<file path="src/rtl/riscv_ifetch_buffer_if.sv">
// riscv_ifetch_buffer_if: I-memory read port and core-side instruction handshake for the fetch buffer
// master (fetch buffer): drives I_MEM_CSN/I_MEM_ADDR and INST_VALID/INST/INST_PC
// slave (memory/core): drives I_MEM_DI, FLUSH/FLUSH_PC, HALT and INST_READY
interface riscv_ifetch_buffer_if;
  logic        I_MEM_CSN;
  logic [31:0] I_MEM_ADDR;
  logic [31:0] I_MEM_DI;
  logic        FLUSH;
  logic [31:0] FLUSH_PC;
  logic        HALT;
  logic        INST_READY;
  logic        INST_VALID;
  logic [31:0] INST;
  logic [31:0] INST_PC;
  modport master (
    output I_MEM_CSN, I_MEM_ADDR, INST_VALID, INST, INST_PC,
    input  I_MEM_DI, FLUSH, FLUSH_PC, HALT, INST_READY
  );
  modport slave (
    input  I_MEM_CSN, I_MEM_ADDR, INST_VALID, INST, INST_PC,
    output I_MEM_DI, FLUSH, FLUSH_PC, HALT, INST_READY
  );
endinterface

</file>
<file path="src/rtl/riscv_ifetch_buffer.sv">
// riscv_ifetch_buffer: sequential prefetch into a PC-tagged FIFO with flush redirect and halt
// CLK/RSTn: clock and asynchronous active-low reset
// bus (master): I-memory read port plus valid/ready instruction output to the core
module riscv_ifetch_buffer #(
  parameter int          DEPTH    = 4,
  parameter int          PTR_W    = 2,
  parameter logic [31:0] RESET_PC = 32'h0000_0000
) (
  input  logic CLK,
  input  logic RSTn,
  riscv_ifetch_buffer_if.master bus
);
  logic [31:0]      fetch_pc_q, fetch_pc_d, inflight_pc_q, addr;
  logic             inflight_q, issue, push, pop, valid;
  logic [PTR_W:0]   count_q, count_d;
  logic [PTR_W+1:0] occ;
  logic [PTR_W-1:0] head_q, head_d, tail_q, tail_d;
  logic [31:0]      inst_mem [DEPTH];
  logic [31:0]      pc_mem   [DEPTH];
  // queued plus in-flight entries; space for a read is reserved when it issues
  assign occ = {1'b0, count_q} + {{(PTR_W+1){1'b0}}, inflight_q};
  always_comb begin
    valid      = count_q != '0;
    addr       = bus.FLUSH ? bus.FLUSH_PC : fetch_pc_q;
    issue      = RSTn && !bus.HALT && (bus.FLUSH || occ < (PTR_W+2)'(DEPTH));
    push       = inflight_q && !bus.FLUSH;
    pop        = valid && bus.INST_READY && !bus.FLUSH;
    fetch_pc_d = issue ? addr + 32'd4 : addr;
    head_d     = bus.FLUSH ? '0 : head_q + PTR_W'(pop);
    tail_d     = bus.FLUSH ? '0 : tail_q + PTR_W'(push);
    count_d    = bus.FLUSH ? '0 : count_q + (PTR_W+1)'(push) - (PTR_W+1)'(pop);
  end
  always_ff @(posedge CLK or negedge RSTn) begin
    if (!RSTn) begin
      fetch_pc_q    <= RESET_PC;
      inflight_q    <= 1'b0;
      inflight_pc_q <= '0;
      count_q       <= '0;
      head_q        <= '0;
      tail_q        <= '0;
    end else begin
      fetch_pc_q    <= fetch_pc_d;
      inflight_q    <= issue;
      inflight_pc_q <= addr;
      count_q       <= count_d;
      head_q        <= head_d;
      tail_q        <= tail_d;
    end
  end
  // entry storage needs no reset: it is only observed through count
  always_ff @(posedge CLK) begin
    if (push) begin
      inst_mem[tail_q] <= bus.I_MEM_DI;
      pc_mem[tail_q]   <= inflight_pc_q;
    end
  end
  assign bus.I_MEM_CSN  = !issue;
  assign bus.I_MEM_ADDR = addr;
  assign bus.INST_VALID = valid;
  assign bus.INST       = valid ? inst_mem[head_q] : '0;
  assign bus.INST_PC    = valid ? pc_mem[head_q] : '0;
endmodule

</file>
<file path="src/flat_wrapper.sv">
// flat-port wrapper written by rule: the top's interface ports become plain ports
module riscv_ifetch_buffer_flat 
#(
  parameter int          DEPTH    = 4,
  parameter int          PTR_W    = 2,
  parameter logic [31:0] RESET_PC = 32'h0000_0000
)
  (CLK, RSTn, bus_I_MEM_CSN, bus_I_MEM_ADDR, bus_INST_VALID, bus_INST, bus_INST_PC, bus_I_MEM_DI, bus_FLUSH, bus_FLUSH_PC, bus_HALT, bus_INST_READY);
  riscv_ifetch_buffer_if bus_i ();
  input  logic CLK;
  input  logic RSTn;
  output wire logic [$bits(bus_i.I_MEM_CSN)-1:0] bus_I_MEM_CSN;
  output wire logic [$bits(bus_i.I_MEM_ADDR)-1:0] bus_I_MEM_ADDR;
  output wire logic [$bits(bus_i.INST_VALID)-1:0] bus_INST_VALID;
  output wire logic [$bits(bus_i.INST)-1:0] bus_INST;
  output wire logic [$bits(bus_i.INST_PC)-1:0] bus_INST_PC;
  input wire logic [$bits(bus_i.I_MEM_DI)-1:0] bus_I_MEM_DI;
  input wire logic [$bits(bus_i.FLUSH)-1:0] bus_FLUSH;
  input wire logic [$bits(bus_i.FLUSH_PC)-1:0] bus_FLUSH_PC;
  input wire logic [$bits(bus_i.HALT)-1:0] bus_HALT;
  input wire logic [$bits(bus_i.INST_READY)-1:0] bus_INST_READY;
  assign bus_I_MEM_CSN = bus_i.I_MEM_CSN;
  assign bus_I_MEM_ADDR = bus_i.I_MEM_ADDR;
  assign bus_INST_VALID = bus_i.INST_VALID;
  assign bus_INST = bus_i.INST;
  assign bus_INST_PC = bus_i.INST_PC;
  assign bus_i.I_MEM_DI = bus_I_MEM_DI;
  assign bus_i.FLUSH = bus_FLUSH;
  assign bus_i.FLUSH_PC = bus_FLUSH_PC;
  assign bus_i.HALT = bus_HALT;
  assign bus_i.INST_READY = bus_INST_READY;
  riscv_ifetch_buffer #(.DEPTH(DEPTH), .PTR_W(PTR_W), .RESET_PC(RESET_PC)) u_core (.CLK(CLK), .RSTn(RSTn), .bus(bus_i));
endmodule
</file>
<file path="config.mk">
export PLATFORM = ihp-sg13g2
export DESIGN_NAME = riscv_ifetch_buffer_flat
export DESIGN_NICKNAME = d
export VERILOG_FILES = /design/src/rtl/riscv_ifetch_buffer_if.sv /design/src/rtl/riscv_ifetch_buffer.sv /design/src/flat_wrapper.sv
export SDC_FILE = /design/constraint.sdc
export NUM_CORES = 1
export LEC_CHECK = 0
export BUFFER_PORTS_ARGS = -buffer_cell sg13g2_buf_2
export CORE_MARGIN = 22
export CORE_UTILIZATION = 58
export DETAILED_ROUTE_END_ITERATION = 7
export PLACE_DENSITY = 0.87
export SLEW_MARGIN = 20
export SYNTH_ARGS = -nofsm -noshare
export SYNTH_HDL_FRONTEND = slang
export SYNTH_SLANG_ARGS = --single-unit
export TNS_END_PERCENT = 20
</file>
<file path="constraint.sdc">
create_clock -name CLK -period 4.75 [get_ports CLK]
set_input_delay 1.1875 -clock CLK [delete_from_list [all_inputs] [get_ports CLK]]
set_output_delay 1.1875 -clock CLK [all_outputs]
set_load 0.005 [all_outputs]
</file>
==> results.txt, run 1 <==
----------------------------------------------------
[Setup path]
  Worst setup endpoint ... bus_I_MEM_ADDR[13]
  Logic depth of the worst setup path including buffers ... 6
  Startpoint of the most critical register-to-register path ... u_core.count_q[0]
  Worst reg2reg endpoint ... u_core.fetch_pc_q[17]
  Most frequent cell on the critical path ... sg13g2_buf_1
  Worst setup path class ... input pin to output pin
  Endpoint class of the critical path ... output pin
  Required time of the worst setup path ... 3.56 ns
  Reg2Reg Setup Slack ... 2.68 ns
  Depth of the worst register-to-register path ... 8
  Cells along the critical path ... buf_2, buf_1, buf_1, buf_1, mux2_1, buf_2
  Buffer and inverter count on the worst path ... 5
  CP Max Fanout ... 8
  Arrival time worst endpoint ... 2.30 ns
  CP top delay family ... buffers and inverters
  Category of the worst setup path launch point ... input pin
  First element of the critical path ... bus_FLUSH
  Highest-delay cell along the critical path ... sg13g2_buf_1
  Longest individual stage delay on the worst path ... 0.24 ns

[Synth]
  Main combinational cell family by area after synthesis ... multiplexers
  Xor/xnor cell area share of the yosys netlist ... 0.0167
  Synthesized area per cell ... 27.1 um2
  Top flip-flop cell by instance count after synthesis ... sg13g2_dfrbpq_1
  Cell count after synthesis ... 990
  Synthesized-area fraction occupied by ao, oa, aoi and oai cells ... 0.0113
  Count of cell types in the netlist ... 37
  Share of synthesized cell area in and, or, nand and nor gates ... 0.0572
  Multiplexer area fraction after synthesis ... 0.283
  Synthesized cell area ... 26900 um2
  Post-synthesis register bit count ... 326
  Sequential share of the synthesized area ... 0.594
  Yosys synthesis warning count ... 1

[Clock network]
  Resized Gates After CTS ... 0
  H-Tree Depth ... 3
  CTS clk-pin slew, worst paths ... 0.03 ns
  CTS root buf ... sg13g2_buf_8
  Latest clock arrival within the worst-skew pair ... 0.32 ns
  CTS tree ... done
  Longest Clk Path Bufs ... 3
  Number of buffers inserted by hold repair at cts ... 0
  Total clock buffers created by CTS ... 50
  Clock sinks ... 326
  Setup repair bufs after CTS ... 0

[Die]
  Effective utilization at floorplan ... 0.590
  Floorplan die height ... 259 um
  I/O pin count ... 167
  Placeable core area ... 45500 um2
  Number of placement rows ... 56
  Width of the die ... 259 um
  Num tapcells ... 0
  Die area ... 67200 um2

[GRT]
  Leftover overflow at the end of global routing ... 0
  Largest net degree at the start of global routing ... 9
  Wire length of the first global-routing pass ... 72.0 mm
  Global routing usage summed across all routing layers ... 0.0906
  Vias in the first global route ... 9842
  Number of antenna violations at the first check in global routing ... 0

[Route]
  Total via count in the routed design ... 8876
  1st-pass router iterations ... 4
  Detailed-route DRC error count ... 0
  Count of antenna-violating nets left after detailed routing ... 0
  Via density per instance ... 5.97
  Routed wire length per instance ... 31.6 um
  Post-Route WL ... 46.9 mm
  Drt first-iter violations ... 456

[Placement]
  Port-buffer cells ... 166
  Worst setup timing slack at the placement stage ... 1.25 ns
  Placed standard-cell area ... 30000 um2
  Half-perimeter wire length after detailed placement ... 35.9 mm
  GP Congestion ... 0.535

[Status]
  Outcome ... complete, no violations

[Job]
  MaxCap Viol Count ... 0

[Cells and area]
  Post-route cell area ... 32400 um2
  Reg area ... 16000 um2
  Nets ... 1549
  Footprint of the multi-input gates ... 9890 um2
  Number of inserted filler cells in the final layout ... 1825
  Fraction of final layout cells sized beyond drive strength 1 ... 0.162
  Count of antenna diodes in the layout ... 0
  Fin util ... 0.712
  Syn-to-layout area delta ... 20.6%

[STA]
  Actual transition at the worst max-transition pin ... 0.738 ns
  Least setup slack across all paths after layout ... 1.26 ns
  Max-fanout violation count ... 0
  Total negative slack ... 0 ns
  Highest attainable clock frequency ... 286 MHz
  Final Cycle Share ... 0.735
  Post-route minimum period ... 3.49 ns
  Count of final setup violators ... 0
  Final count of hold timing violations ... 0
  Slew HR ... 0.706
  Post-Route Skew ... 0.00557 ns
  Unrepaired setup endpoints after global routing ... no
  Number of max-slew violations in the final report ... 0

[Power and ir drop]
  Net Sw Power ... 1.30 mW
  Part of the power in the clock network ... 0.307
  Peak VDD IR ... 2.43 mV
  Switching share of power ... 0.167
  Leakage power total ... 1070 nW
  Combinational group share of total power ... 0.113
  Internal Power ... 6.49 mW
  Power per Cell Area ... 241 nW/um2
  Flop pwr share ... 0.581

[Min path]
  Type of the worst min-delay path ... flop to flop

----------------------------------------------------
## registers in the layout (all words and copies together), names as in the netlist
register and count:
u_core.count_q 3, u_core.fetch_pc_q 32, u_core.head_q 2, u_core.inflight_pc_q 30
u_core.inflight_q 1, u_core.inst_mem 128, u_core.pc_mem 128, u_core.tail_q 2
## final cells by class
cell class              instances  area share
inverters                      17     0.00291
repair buffers                259      0.0675
flip-flops and latches        326       0.493
tie cells                     256      0.0574
multi-input cells             570       0.305
clock inverters                 1    0.000224
clock buffers                  57      0.0738
## cell usage in the layout (no fill, tap or decap)
cell type        synthesis  routed
sg13g2_tiehi             1     256
sg13g2_mux4_1           64      64
sg13g2_a21oi_1           9       9
sg13g2_xnor2_1          11      11
sg13g2_mux2_2            3       3
sg13g2_nand3b_1          2       2
sg13g2_and3_1            4       4
sg13g2_buf_2            37     169
sg13g2_nor3_2            1       1
sg13g2_a221oi_1          2       2
sg13g2_or2_1             1       1
sg13g2_or3_2             1       1
sg13g2_a22oi_1           3       3
sg13g2_nand2_1          17      17
sg13g2_nor2_1            7       7
sg13g2_a21o_1            2       2
sg13g2_o21ai_1          15      15
sg13g2_and2_2            1       1
sg13g2_and2_1           71      71
sg13g2_buf_8             3       9
sg13g2_inv_1            16      16
sg13g2_dfrbpq_1        326     326
sg13g2_nand2b_1          5       5
sg13g2_xor2_1           20      20
sg13g2_or3_1             1       1
sg13g2_nor2b_1           4       4
sg13g2_buf_16            5      48
sg13g2_nand3_1          16      16
sg13g2_nand2b_2          2       2
sg13g2_inv_2             1       2
sg13g2_nor4_2            4       4
sg13g2_mux2_1          281     281
sg13g2_nand4_1           9       9
sg13g2_nor3_1            8       8
sg13g2_nor4_1            6       6
sg13g2_buf_1            24      90
## routing by layer
| layer | routed length [um] | up-vias | share of wire | track usage |
|---|---|---|---|---|
| Metal5 | 0 | - | 0 | 0 |
| Metal4 | 543 | 0 | 0.012 | 0 |
| Metal3 | 19400 | 111 | 0.41 | 0.134 |
| Metal2 | 27000 | 4155 | 0.58 | 0.240 |
| Metal1 | - | 4610 | - | - |
## synthesized netlist by cell type (all sizes together) (4+ instances only)
| master | instances | area (um2) |
|---|---|---|
| nand4 | 9 | 98.0 |
| and2 | 72 | 655 |
| and3 | 4 | 50.8 |
| dfrbpq | 326 | 16000 |
| nand2 | 17 | 123 |
| o21ai | 15 | 136 |
| inv | 17 | 94.3 |
| nor3 | 9 | 88.9 |
| buf | 76 | 909 |
| nand3 | 16 | 145 |
| xor2 | 20 | 290 |
| mux4 | 64 | 2440 |
| nor2b | 4 | 36.3 |
| nand2b | 7 | 74.4 |
| nor2 | 7 | 50.8 |
| xnor2 | 11 | 160 |
| nor4 | 10 | 152 |
| mux2 | 284 | 5160 |
| a21oi | 9 | 81.6 |
## through the flow
stage	cells	hold slack (ns)	power, mW
2_1_floorplan	1245	0.299	5.12
3_3_place_gp	1428	0.308	5.40
3_5_place_dp	1428	0.309	5.44
4_1_cts	1486	0.317	7.83
5_1_grt	1486	0.320	8.02
6_report	1486	0.315	7.80
## power groups by stage
stage	Clock, mW	Combinational, mW	Sequential [mW]
3_3_place_gp	0	0.859	4.54
5_1_grt	2.51	0.955	4.56
6_report	2.39	0.879	4.53
2_1_floorplan	0	0.647	4.48
3_5_place_dp	0	0.877	4.56
4_1_cts	2.41	0.886	4.53
## worst min path at each step
| stage | from | to | slack [ns] | cells past startpoint |
|---|---|---|---|---|
| after global placement | u_core.pc_mem[1][28] | u_core.pc_mem[1][28] | 0.31 | 1 |
| final | u_core.inst_mem[3][7] | u_core.inst_mem[3][7] | 0.31 | 1 |
| after global routing | u_core.inst_mem[2][10] | u_core.inst_mem[2][10] | 0.32 | 1 |
| after floorplan | u_core.inst_mem[1][31] | u_core.inst_mem[1][31] | 0.30 | 1 |
| after CTS | u_core.pc_mem[0][17] | u_core.pc_mem[0][17] | 0.32 | 1 |
| after detailed placement | u_core.inst_mem[1][23] | u_core.inst_mem[1][23] | 0.31 | 1 |
## cell families (layout without fill, tap and decap cells)
logic type | count (synthesis) | count (layout)
DFF | 326 | 326
muxes | 348 | 348
xor gates and xnor gates | 31 | 31
buffers and inverters | 93 | 334
other | 1 | 256
and+or+nand+nor | 160 | 160
AOI/OAI and AO/OA | 31 | 31
Power figures use the tool's default switching activity.
==> inputs of run 2 (changes only) <==
--- a/config.mk
+++ b/config.mk
@@ -5,11 +5,12 @@
 export SDC_FILE = /design/constraint.sdc
 export NUM_CORES = 1
 export LEC_CHECK = 0
+export ABC_AREA = 1
 export BUFFER_PORTS_ARGS = -buffer_cell sg13g2_buf_2
 export CORE_MARGIN = 22
-export CORE_UTILIZATION = 58
+export CORE_UTILIZATION = 53
 export DETAILED_ROUTE_END_ITERATION = 7
-export PLACE_DENSITY = 0.87
+export PLACE_DENSITY = 0.83
 export SLEW_MARGIN = 20
 export SYNTH_ARGS = -nofsm -noshare
 export SYNTH_HDL_FRONTEND = slang
==> constraint.sdc (replaced) <==
create_clock -name CLK -period 3.1 [get_ports CLK]
set_input_delay 0.775 -clock CLK [delete_from_list [all_inputs] [get_ports CLK]]
set_output_delay 0.775 -clock CLK [all_outputs]
set_load 0.005 [all_outputs]
==> results.txt, run 2 <==
----------------------------------------------------
[Status]
  Outcome ... complete, no violations

[Route]
  Count of antenna-violating nets left after detailed routing ... 0
  Total via count in the routed design ... 12.9k
  Post-Route WL ... 53.2 mm
  Drt first-iter violations ... 585
  Detailed-route DRC error count ... 0
  1st-pass router iterations ... 4
  Via density per instance ... 5.61
  Routed wire length per instance ... 23.1 um

[STA]
  Actual transition at the worst max-transition pin ... 0.477 ns
  Highest attainable clock frequency ... 395 MHz
  Unrepaired setup endpoints after global routing ... no
  Slew HR ... 0.810
  Post-route minimum period ... 2.53 ns
  Max-fanout violation count ... 0
  Post-Route Skew ... 0.00505 ns
  Final count of hold timing violations ... 0
  Count of final setup violators ... 0
  Number of max-slew violations in the final report ... 0
  Least setup slack across all paths after layout ... 0.567 ns
  Final Cycle Share ... 0.817
  Total negative slack ... 0 ns
  Final Hold Slack ... 0.283 ns

[Die]
  Width of the die ... 273 um
  Placeable core area ... 51800 um2
  Floorplan die height ... 273 um
  Effective utilization at floorplan ... 0.534
  Num tapcells ... 0
  I/O pin count ... 167
  Number of placement rows ... 60
  Die area ... 74300 um2

[Synth]
  Yosys top cell area share ... 0.577
  Count of cell types in the netlist ... 25
  Top area cells in the synthesized netlist ... sg13g2_dfrbpq_1, sg13g2_o21ai_1, sg13g2_nand2_1
  Largest area contributor in the synthesized netlist ... sg13g2_dfrbpq_1
  Synthesized area per cell ... 15.9 um2
  Post-synthesis register bit count ... 326
  Cell count after synthesis ... 1745
  Cell with the most instances after synthesis ... sg13g2_o21ai_1
  Synthesized cell area ... 27700 um2
  Yosys synthesis warning count ... 1
  Sequential share of the synthesized area ... 0.577
  List of most frequent post-synthesis cells ... sg13g2_o21ai_1, sg13g2_dfrbpq_1, sg13g2_nand2_1, sg13g2_inv_1, sg13g2_nand2b_1
  Top flip-flop cell by instance count after synthesis ... sg13g2_dfrbpq_1

[Setup path]
  Endpoint class of the critical path ... output pin
  Most frequent cell on the critical path ... sg13g2_buf_1
  CP Max Fanout ... 8
  Required time of the worst setup path ... 2.32 ns
  Cells along the critical path ... buf_1, buf_1, buf_1, buf_1, nand2b_1, nand3_1, a21oi_1, buf_2
  Highest-delay cell along the critical path ... sg13g2_dfrbpq_1
  Worst setup path class ... flop to output pin
  Category of the worst setup path launch point ... flop
  Longest individual stage delay on the worst path ... 0.24 ns
  Arrival time worst endpoint ... 1.76 ns

[Placement]
  GP Congestion ... 0.539
  Half-perimeter wire length after detailed placement ... 40.9 mm
  Placed standard-cell area ... 31500 um2
  Port-buffer cells ... 166
  Worst setup timing slack at the placement stage ... 0.587 ns

[Clock network]
  Longest Clk Path Bufs ... 3
  Latest clock arrival within the worst-skew pair ... 0.32 ns
  CTS tree ... done
  Setup repair bufs after CTS ... 0
  Clock sinks ... 326
  CTS root buf ... sg13g2_buf_8
  H-Tree Depth ... 3
  CTS clk-pin slew, worst paths ... 0.03 ns
  Total clock buffers created by CTS ... 50
  Number of buffers inserted by hold repair at cts ... 0
  Resized Gates After CTS ... 0

[Cells and area]
  Registers with the highest flip-flop counts ... u_core.inst_mem: 128 flops, u_core.pc_mem: 128 flops, u_core.fetch_pc_q: 32 flops
  Count of antenna diodes in the layout ... 0
  Syn-to-layout area delta ... 22.3%
  Post-route cell area ... 33900 um2
  Most common library cell in the layout ignoring fill and taps ... sg13g2_o21ai_1
  Reg area ... 16000 um2
  Nets ... 2361
  Most frequent cells in the layout ... sg13g2_o21ai_1, sg13g2_dfrbpq_1, sg13g2_nand2_1
  Footprint of the multi-input gates ... 9730 um2
  Number of inserted filler cells in the final layout ... 2509
  Fraction of final layout cells sized beyond drive strength 1 ... 0.110

[GRT]
  Leftover overflow at the end of global routing ... 0
  Global routing usage summed across all routing layers ... 0.0926
  Vias in the first global route ... 13.0k
  Largest net degree at the start of global routing ... 9
  Wire length of the first global-routing pass ... 83.1 mm
  Number of antenna violations at the first check in global routing ... 0

[Power and ir drop]
  Peak VDD IR ... 14.8 mV
  Overall power of the completed layout ... 12.3 mW
  Leakage power total ... 1340 nW
  Power per Cell Area ... 364 nW/um2

[Job]
  MaxCap Viol Count ... 0

[Min path]
  Type of the worst min-delay path ... flop to flop

----------------------------------------------------
run 2: cell types whose count changed after synthesis, sizes merged, moves of 36 or more:
cell,change
a21oi,+130
buf,+45
nor2,+36
inv,+157
mux2,-284
nand3,+64
o21ai,+323
and2,-71
nand2,+299
mux4,-64
nand2b,+153
run 2: worst paths after layout:
path	startpoint	endpoint	slack (ns)	cells after the start
setup reg to reg	u_core.fetch_pc_q[11]	u_core.fetch_pc_q[31]	1.45	9
setup / recovery	u_core.head_q[0]	bus_INST[26]	0.57	8
min in group asynchronous	RSTn	u_core.fetch_pc_q[0]	0.67	1
hold / removal	u_core.pc_mem[1][5]	u_core.pc_mem[1][5]	0.28	2
max in group asynchronous	RSTn	u_core.inflight_pc_q[27]	1.58	5
hold reg to reg	u_core.pc_mem[1][5]	u_core.pc_mem[1][5]	0.28	2
run 2: power by group:
group          switching [mW]  internal, mW
sequential              0.218          6.59
combinational            1.08         0.760
clock                    1.23          2.45
run 2: final cells by class:
| type | count | share of cell area |
|---|---|---|
| flip-flops and latches | 326 | 0.472 |
| multi-input cells | 1123 | 0.287 |
| repair buffers | 361 | 0.0874 |
| clock buffers | 57 | 0.0706 |
| tie cells | 256 | 0.0549 |
| inverters | 174 | 0.0281 |
| clock inverters | 1 | 0.000214 |
run 2: cell families after synthesis:
family	after synthesis	share of synthesized area
buf+inv	295	0.0717
flops	326	0.577
other cells	1	0.000262
xor+xnor	22	0.0115
simple gates	624	0.184
compound gates	477	0.156
run 2: per-layer routing:
layer / wire [um] / track usage
Metal5: 6 / 0
Metal4: 1770 / 0.00300
Metal3: 22800 / 0.143
Metal2: 28600 / 0.234
run 2: per-stage QoR:
| step | cells | util |
|---|---|---|
| 2_1_floorplan | 2000 | - |
| 3_3_place_gp | 2240 | 0.607 |
| 3_5_place_dp | 2240 | 0.607 |
| 4_1_cts | 2298 | 0.654 |
| 5_1_grt | 2298 | 0.654 |
| 6_report | 2298 | 0.654 |
run 2: worst max-delay path: cells and delay by family, from the launching register on:
kind	cells	cell delay, ns
flip-flops	1	0.24
buffers and inverters	5	0.96
AO/OA/AOI/OAI	1	0.10
AND/OR/NAND/NOR	2	0.14
==> inputs of run 3 (changes only) <==
==> constraint.sdc (replaced) <==
create_clock -name CLK -period 2.05 [get_ports CLK]
set_input_delay 0.5125 -clock CLK [delete_from_list [all_inputs] [get_ports CLK]]
set_output_delay 0.5125 -clock CLK [all_outputs]
set_load 0.005 [all_outputs]
==> results.txt, run 3 (synthesis results as in run 2) <==
----------------------------------------------------
[STA]
  Slew HR ... 0.818
  Number of max-slew violations in the final report ... 0
  Unrepaired setup endpoints after global routing ... yes
  Count of final setup violators ... 0
  Highest attainable clock frequency ... 519 MHz
  Final count of hold timing violations ... 0
  Final Cycle Share ... 0.940
  Actual transition at the worst max-transition pin ... 0.455 ns
  Post-Route Skew ... 0.0124 ns
  Post-route minimum period ... 1.93 ns
  Least setup slack across all paths after layout ... 0.123 ns
  Max-fanout violation count ... 0

[Setup path]
  Longest individual stage delay on the worst path ... 0.16 ns
  Required time of the worst setup path ... 1.54 ns
  Most frequent cell on the critical path ... sg13g2_buf_2
  Highest-delay cell along the critical path ... sg13g2_buf_1
  CP Max Fanout ... 8
  Endpoint class of the critical path ... output pin
  Cells along the critical path ... buf_2, buf_2, buf_2, buf_1, nor2_1, nand2b_1, inv_1, buf_2
  Category of the worst setup path launch point ... input pin
  Buffer and inverter count on the worst path ... 6
  Worst setup path class ... input pin to output pin
  CP top delay family ... buffers and inverters
  Arrival time worst endpoint ... 1.41 ns

[Clock network]
  Setup repair bufs after CTS ... 0
  Total clock buffers created by CTS ... 50
  CTS root buf ... sg13g2_buf_8
  Latest clock arrival within the worst-skew pair ... 0.32 ns
  H-Tree Depth ... 3
  Longest Clk Path Bufs ... 3
  CTS tree ... done
  CTS clk-pin slew, worst paths ... 0.02 ns
  Number of buffers inserted by hold repair at cts ... 0
  Clock sinks ... 326

[Die]
  Width of the die ... 273 um
  Placeable core area ... 51800 um2
  Num tapcells ... 0
  Number of placement rows ... 60
  Floorplan die height ... 273 um
  Die area ... 74300 um2
  I/O pin count ... 167
  Effective utilization at floorplan ... 0.534

[Route]
  Count of antenna-violating nets left after detailed routing ... 0
  Via density per instance ... 5.57
  Detailed-route DRC error count ... 0
  Total via count in the routed design ... 13.0k
  Routed wire length per instance ... 23.5 um
  1st-pass router iterations ... 5
  Drt first-iter violations ... 764
  Post-Route WL ... 54.6 mm

[GRT]
  Vias in the first global route ... 13.2k
  Global routing usage summed across all routing layers ... 0.0959
  Number of antenna violations at the first check in global routing ... 0
  Largest net degree at the start of global routing ... 9
  Leftover overflow at the end of global routing ... 0
  Wire length of the first global-routing pass ... 85.9 mm

[Cells and area]
  Count of antenna diodes in the layout ... 0
  Registers with the highest flip-flop counts ... u_core.inst_mem: 128 flops, u_core.pc_mem: 128 flops, u_core.fetch_pc_q: 32 flops
  Fin util ... 0.662
  Number of inserted filler cells in the final layout ... 2511
  Most common library cell in the layout ignoring fill and taps ... sg13g2_o21ai_1
  Nets ... 2390
  Fraction of final layout cells sized beyond drive strength 1 ... 0.126
  Most frequent cells in the layout ... sg13g2_o21ai_1, sg13g2_dfrbpq_1, sg13g2_nand2_1
  Syn-to-layout area delta ... 24.0%

[Power and ir drop]
  Internal Power ... 14.9 mW
  Peak VDD IR ... 28.2 mV
  Overall power of the completed layout ... 18.8 mW
  Switching share of power ... 0.205
  Part of the power in the clock network ... 0.296
  Combinational group share of total power ... 0.155
  Flop pwr share ... 0.549
  Net Sw Power ... 3.84 mW
  Leakage power total ... 1310 nW
  Power per Cell Area ... 547 nW/um2

[Min path]
  Type of the worst min-delay path ... flop to flop

[Job]
  MaxCap Viol Count ... 0

[Status]
  Outcome ... complete, no violations

[Placement]
  Port-buffer cells ... 166
  Worst setup timing slack at the placement stage ... 0.0187 ns
  GP Congestion ... 0.541
  Half-perimeter wire length after detailed placement ... 41.5 mm

----------------------------------------------------
-- run 3: cell types whose count changed in the layout (fill, tap and decap cells not counted), sizes merged --
| cell | before | now |
|---|---|---|
| buf | 418 | 447 |
-- run 3: final timing paths --
kind,slack [ns],to,from,cells after the start
max in group asynchronous,0.67,u_core.inflight_pc_q[22],RSTn,5
max reg2reg,0.51,u_core.fetch_pc_q[31],u_core.fetch_pc_q[11],10
max,0.12,bus_I_MEM_ADDR[27],bus_FLUSH,8
min,0.28,u_core.inst_mem[2][19],u_core.inst_mem[2][19],2
min in group asynchronous,0.44,u_core.count_q[1],RSTn,1
min reg2reg,0.28,u_core.inst_mem[2][19],u_core.inst_mem[2][19],2
-- run 3: tightest hold or removal path, cell delays in order, from the launching register on --
cell	delay, ns
sg13g2_dfrbpq_1	0.17
sg13g2_nand2_1	0.04
sg13g2_o21ai_1	0.04
-- run 3: cell type report --
type	count	area, um2	area share
Clock buffer	57	2390	0.0696
Clock inverter	1	7.26	0.000211
Inverter	174	962	0.0280
Multi-Input combinational cell	1123	9740	0.284
Sequential cell	326	16000	0.465
Tie cell	256	1860	0.0541
Timing Repair Buffer	390	3390	0.0988
-- run 3: what timing repair did --
| item | CTS | global route |
|---|---|---|
| resized for setup | 7 | 11 |
| pin swaps | 0 | 0 |
| setup endpoints to repair | 43 | 32 |
-- run 3: power by group through the flow --
stage          Sequential [mW]  Combinational (mW)  Clock [mW]
2_1_floorplan             10.2                1.73           0
6_report                  10.3                2.91        5.56
3_3_place_gp              10.3                2.76           0
3_5_place_dp              10.4                2.86           0
4_1_cts                   10.3                2.91        5.61
5_1_grt                   10.4                3.26        5.84
-- run 3: layer usage --
| metal | up-vias | GRT usage | routed length [um] |
|---|---|---|---|
| Metal1 | 6803 | - | - |
| Metal2 | 5869 | 0.243 | 29400 |
| Metal3 | 293 | 0.148 | 23400 |
| Metal4 | 2 | 0.00265 | 1800 |
| Metal5 | - | 0 | 2 |
-- run 3: stage by stage --
stage | TNS [ns] | area, um2 | std cells | hold WS (ns)
final | 0 | 34300 | 2327 | 0.283
after global routing | -0.00855 | 34300 | 2327 | 0.298
after CTS | 0 | 34300 | 2327 | 0.287
after detailed placement | 0 | 31900 | 2269 | 0.279
after global placement | 0 | 31900 | 2267 | 0.274
after floorplan | 0 | 29500 | 2000 | 0.266
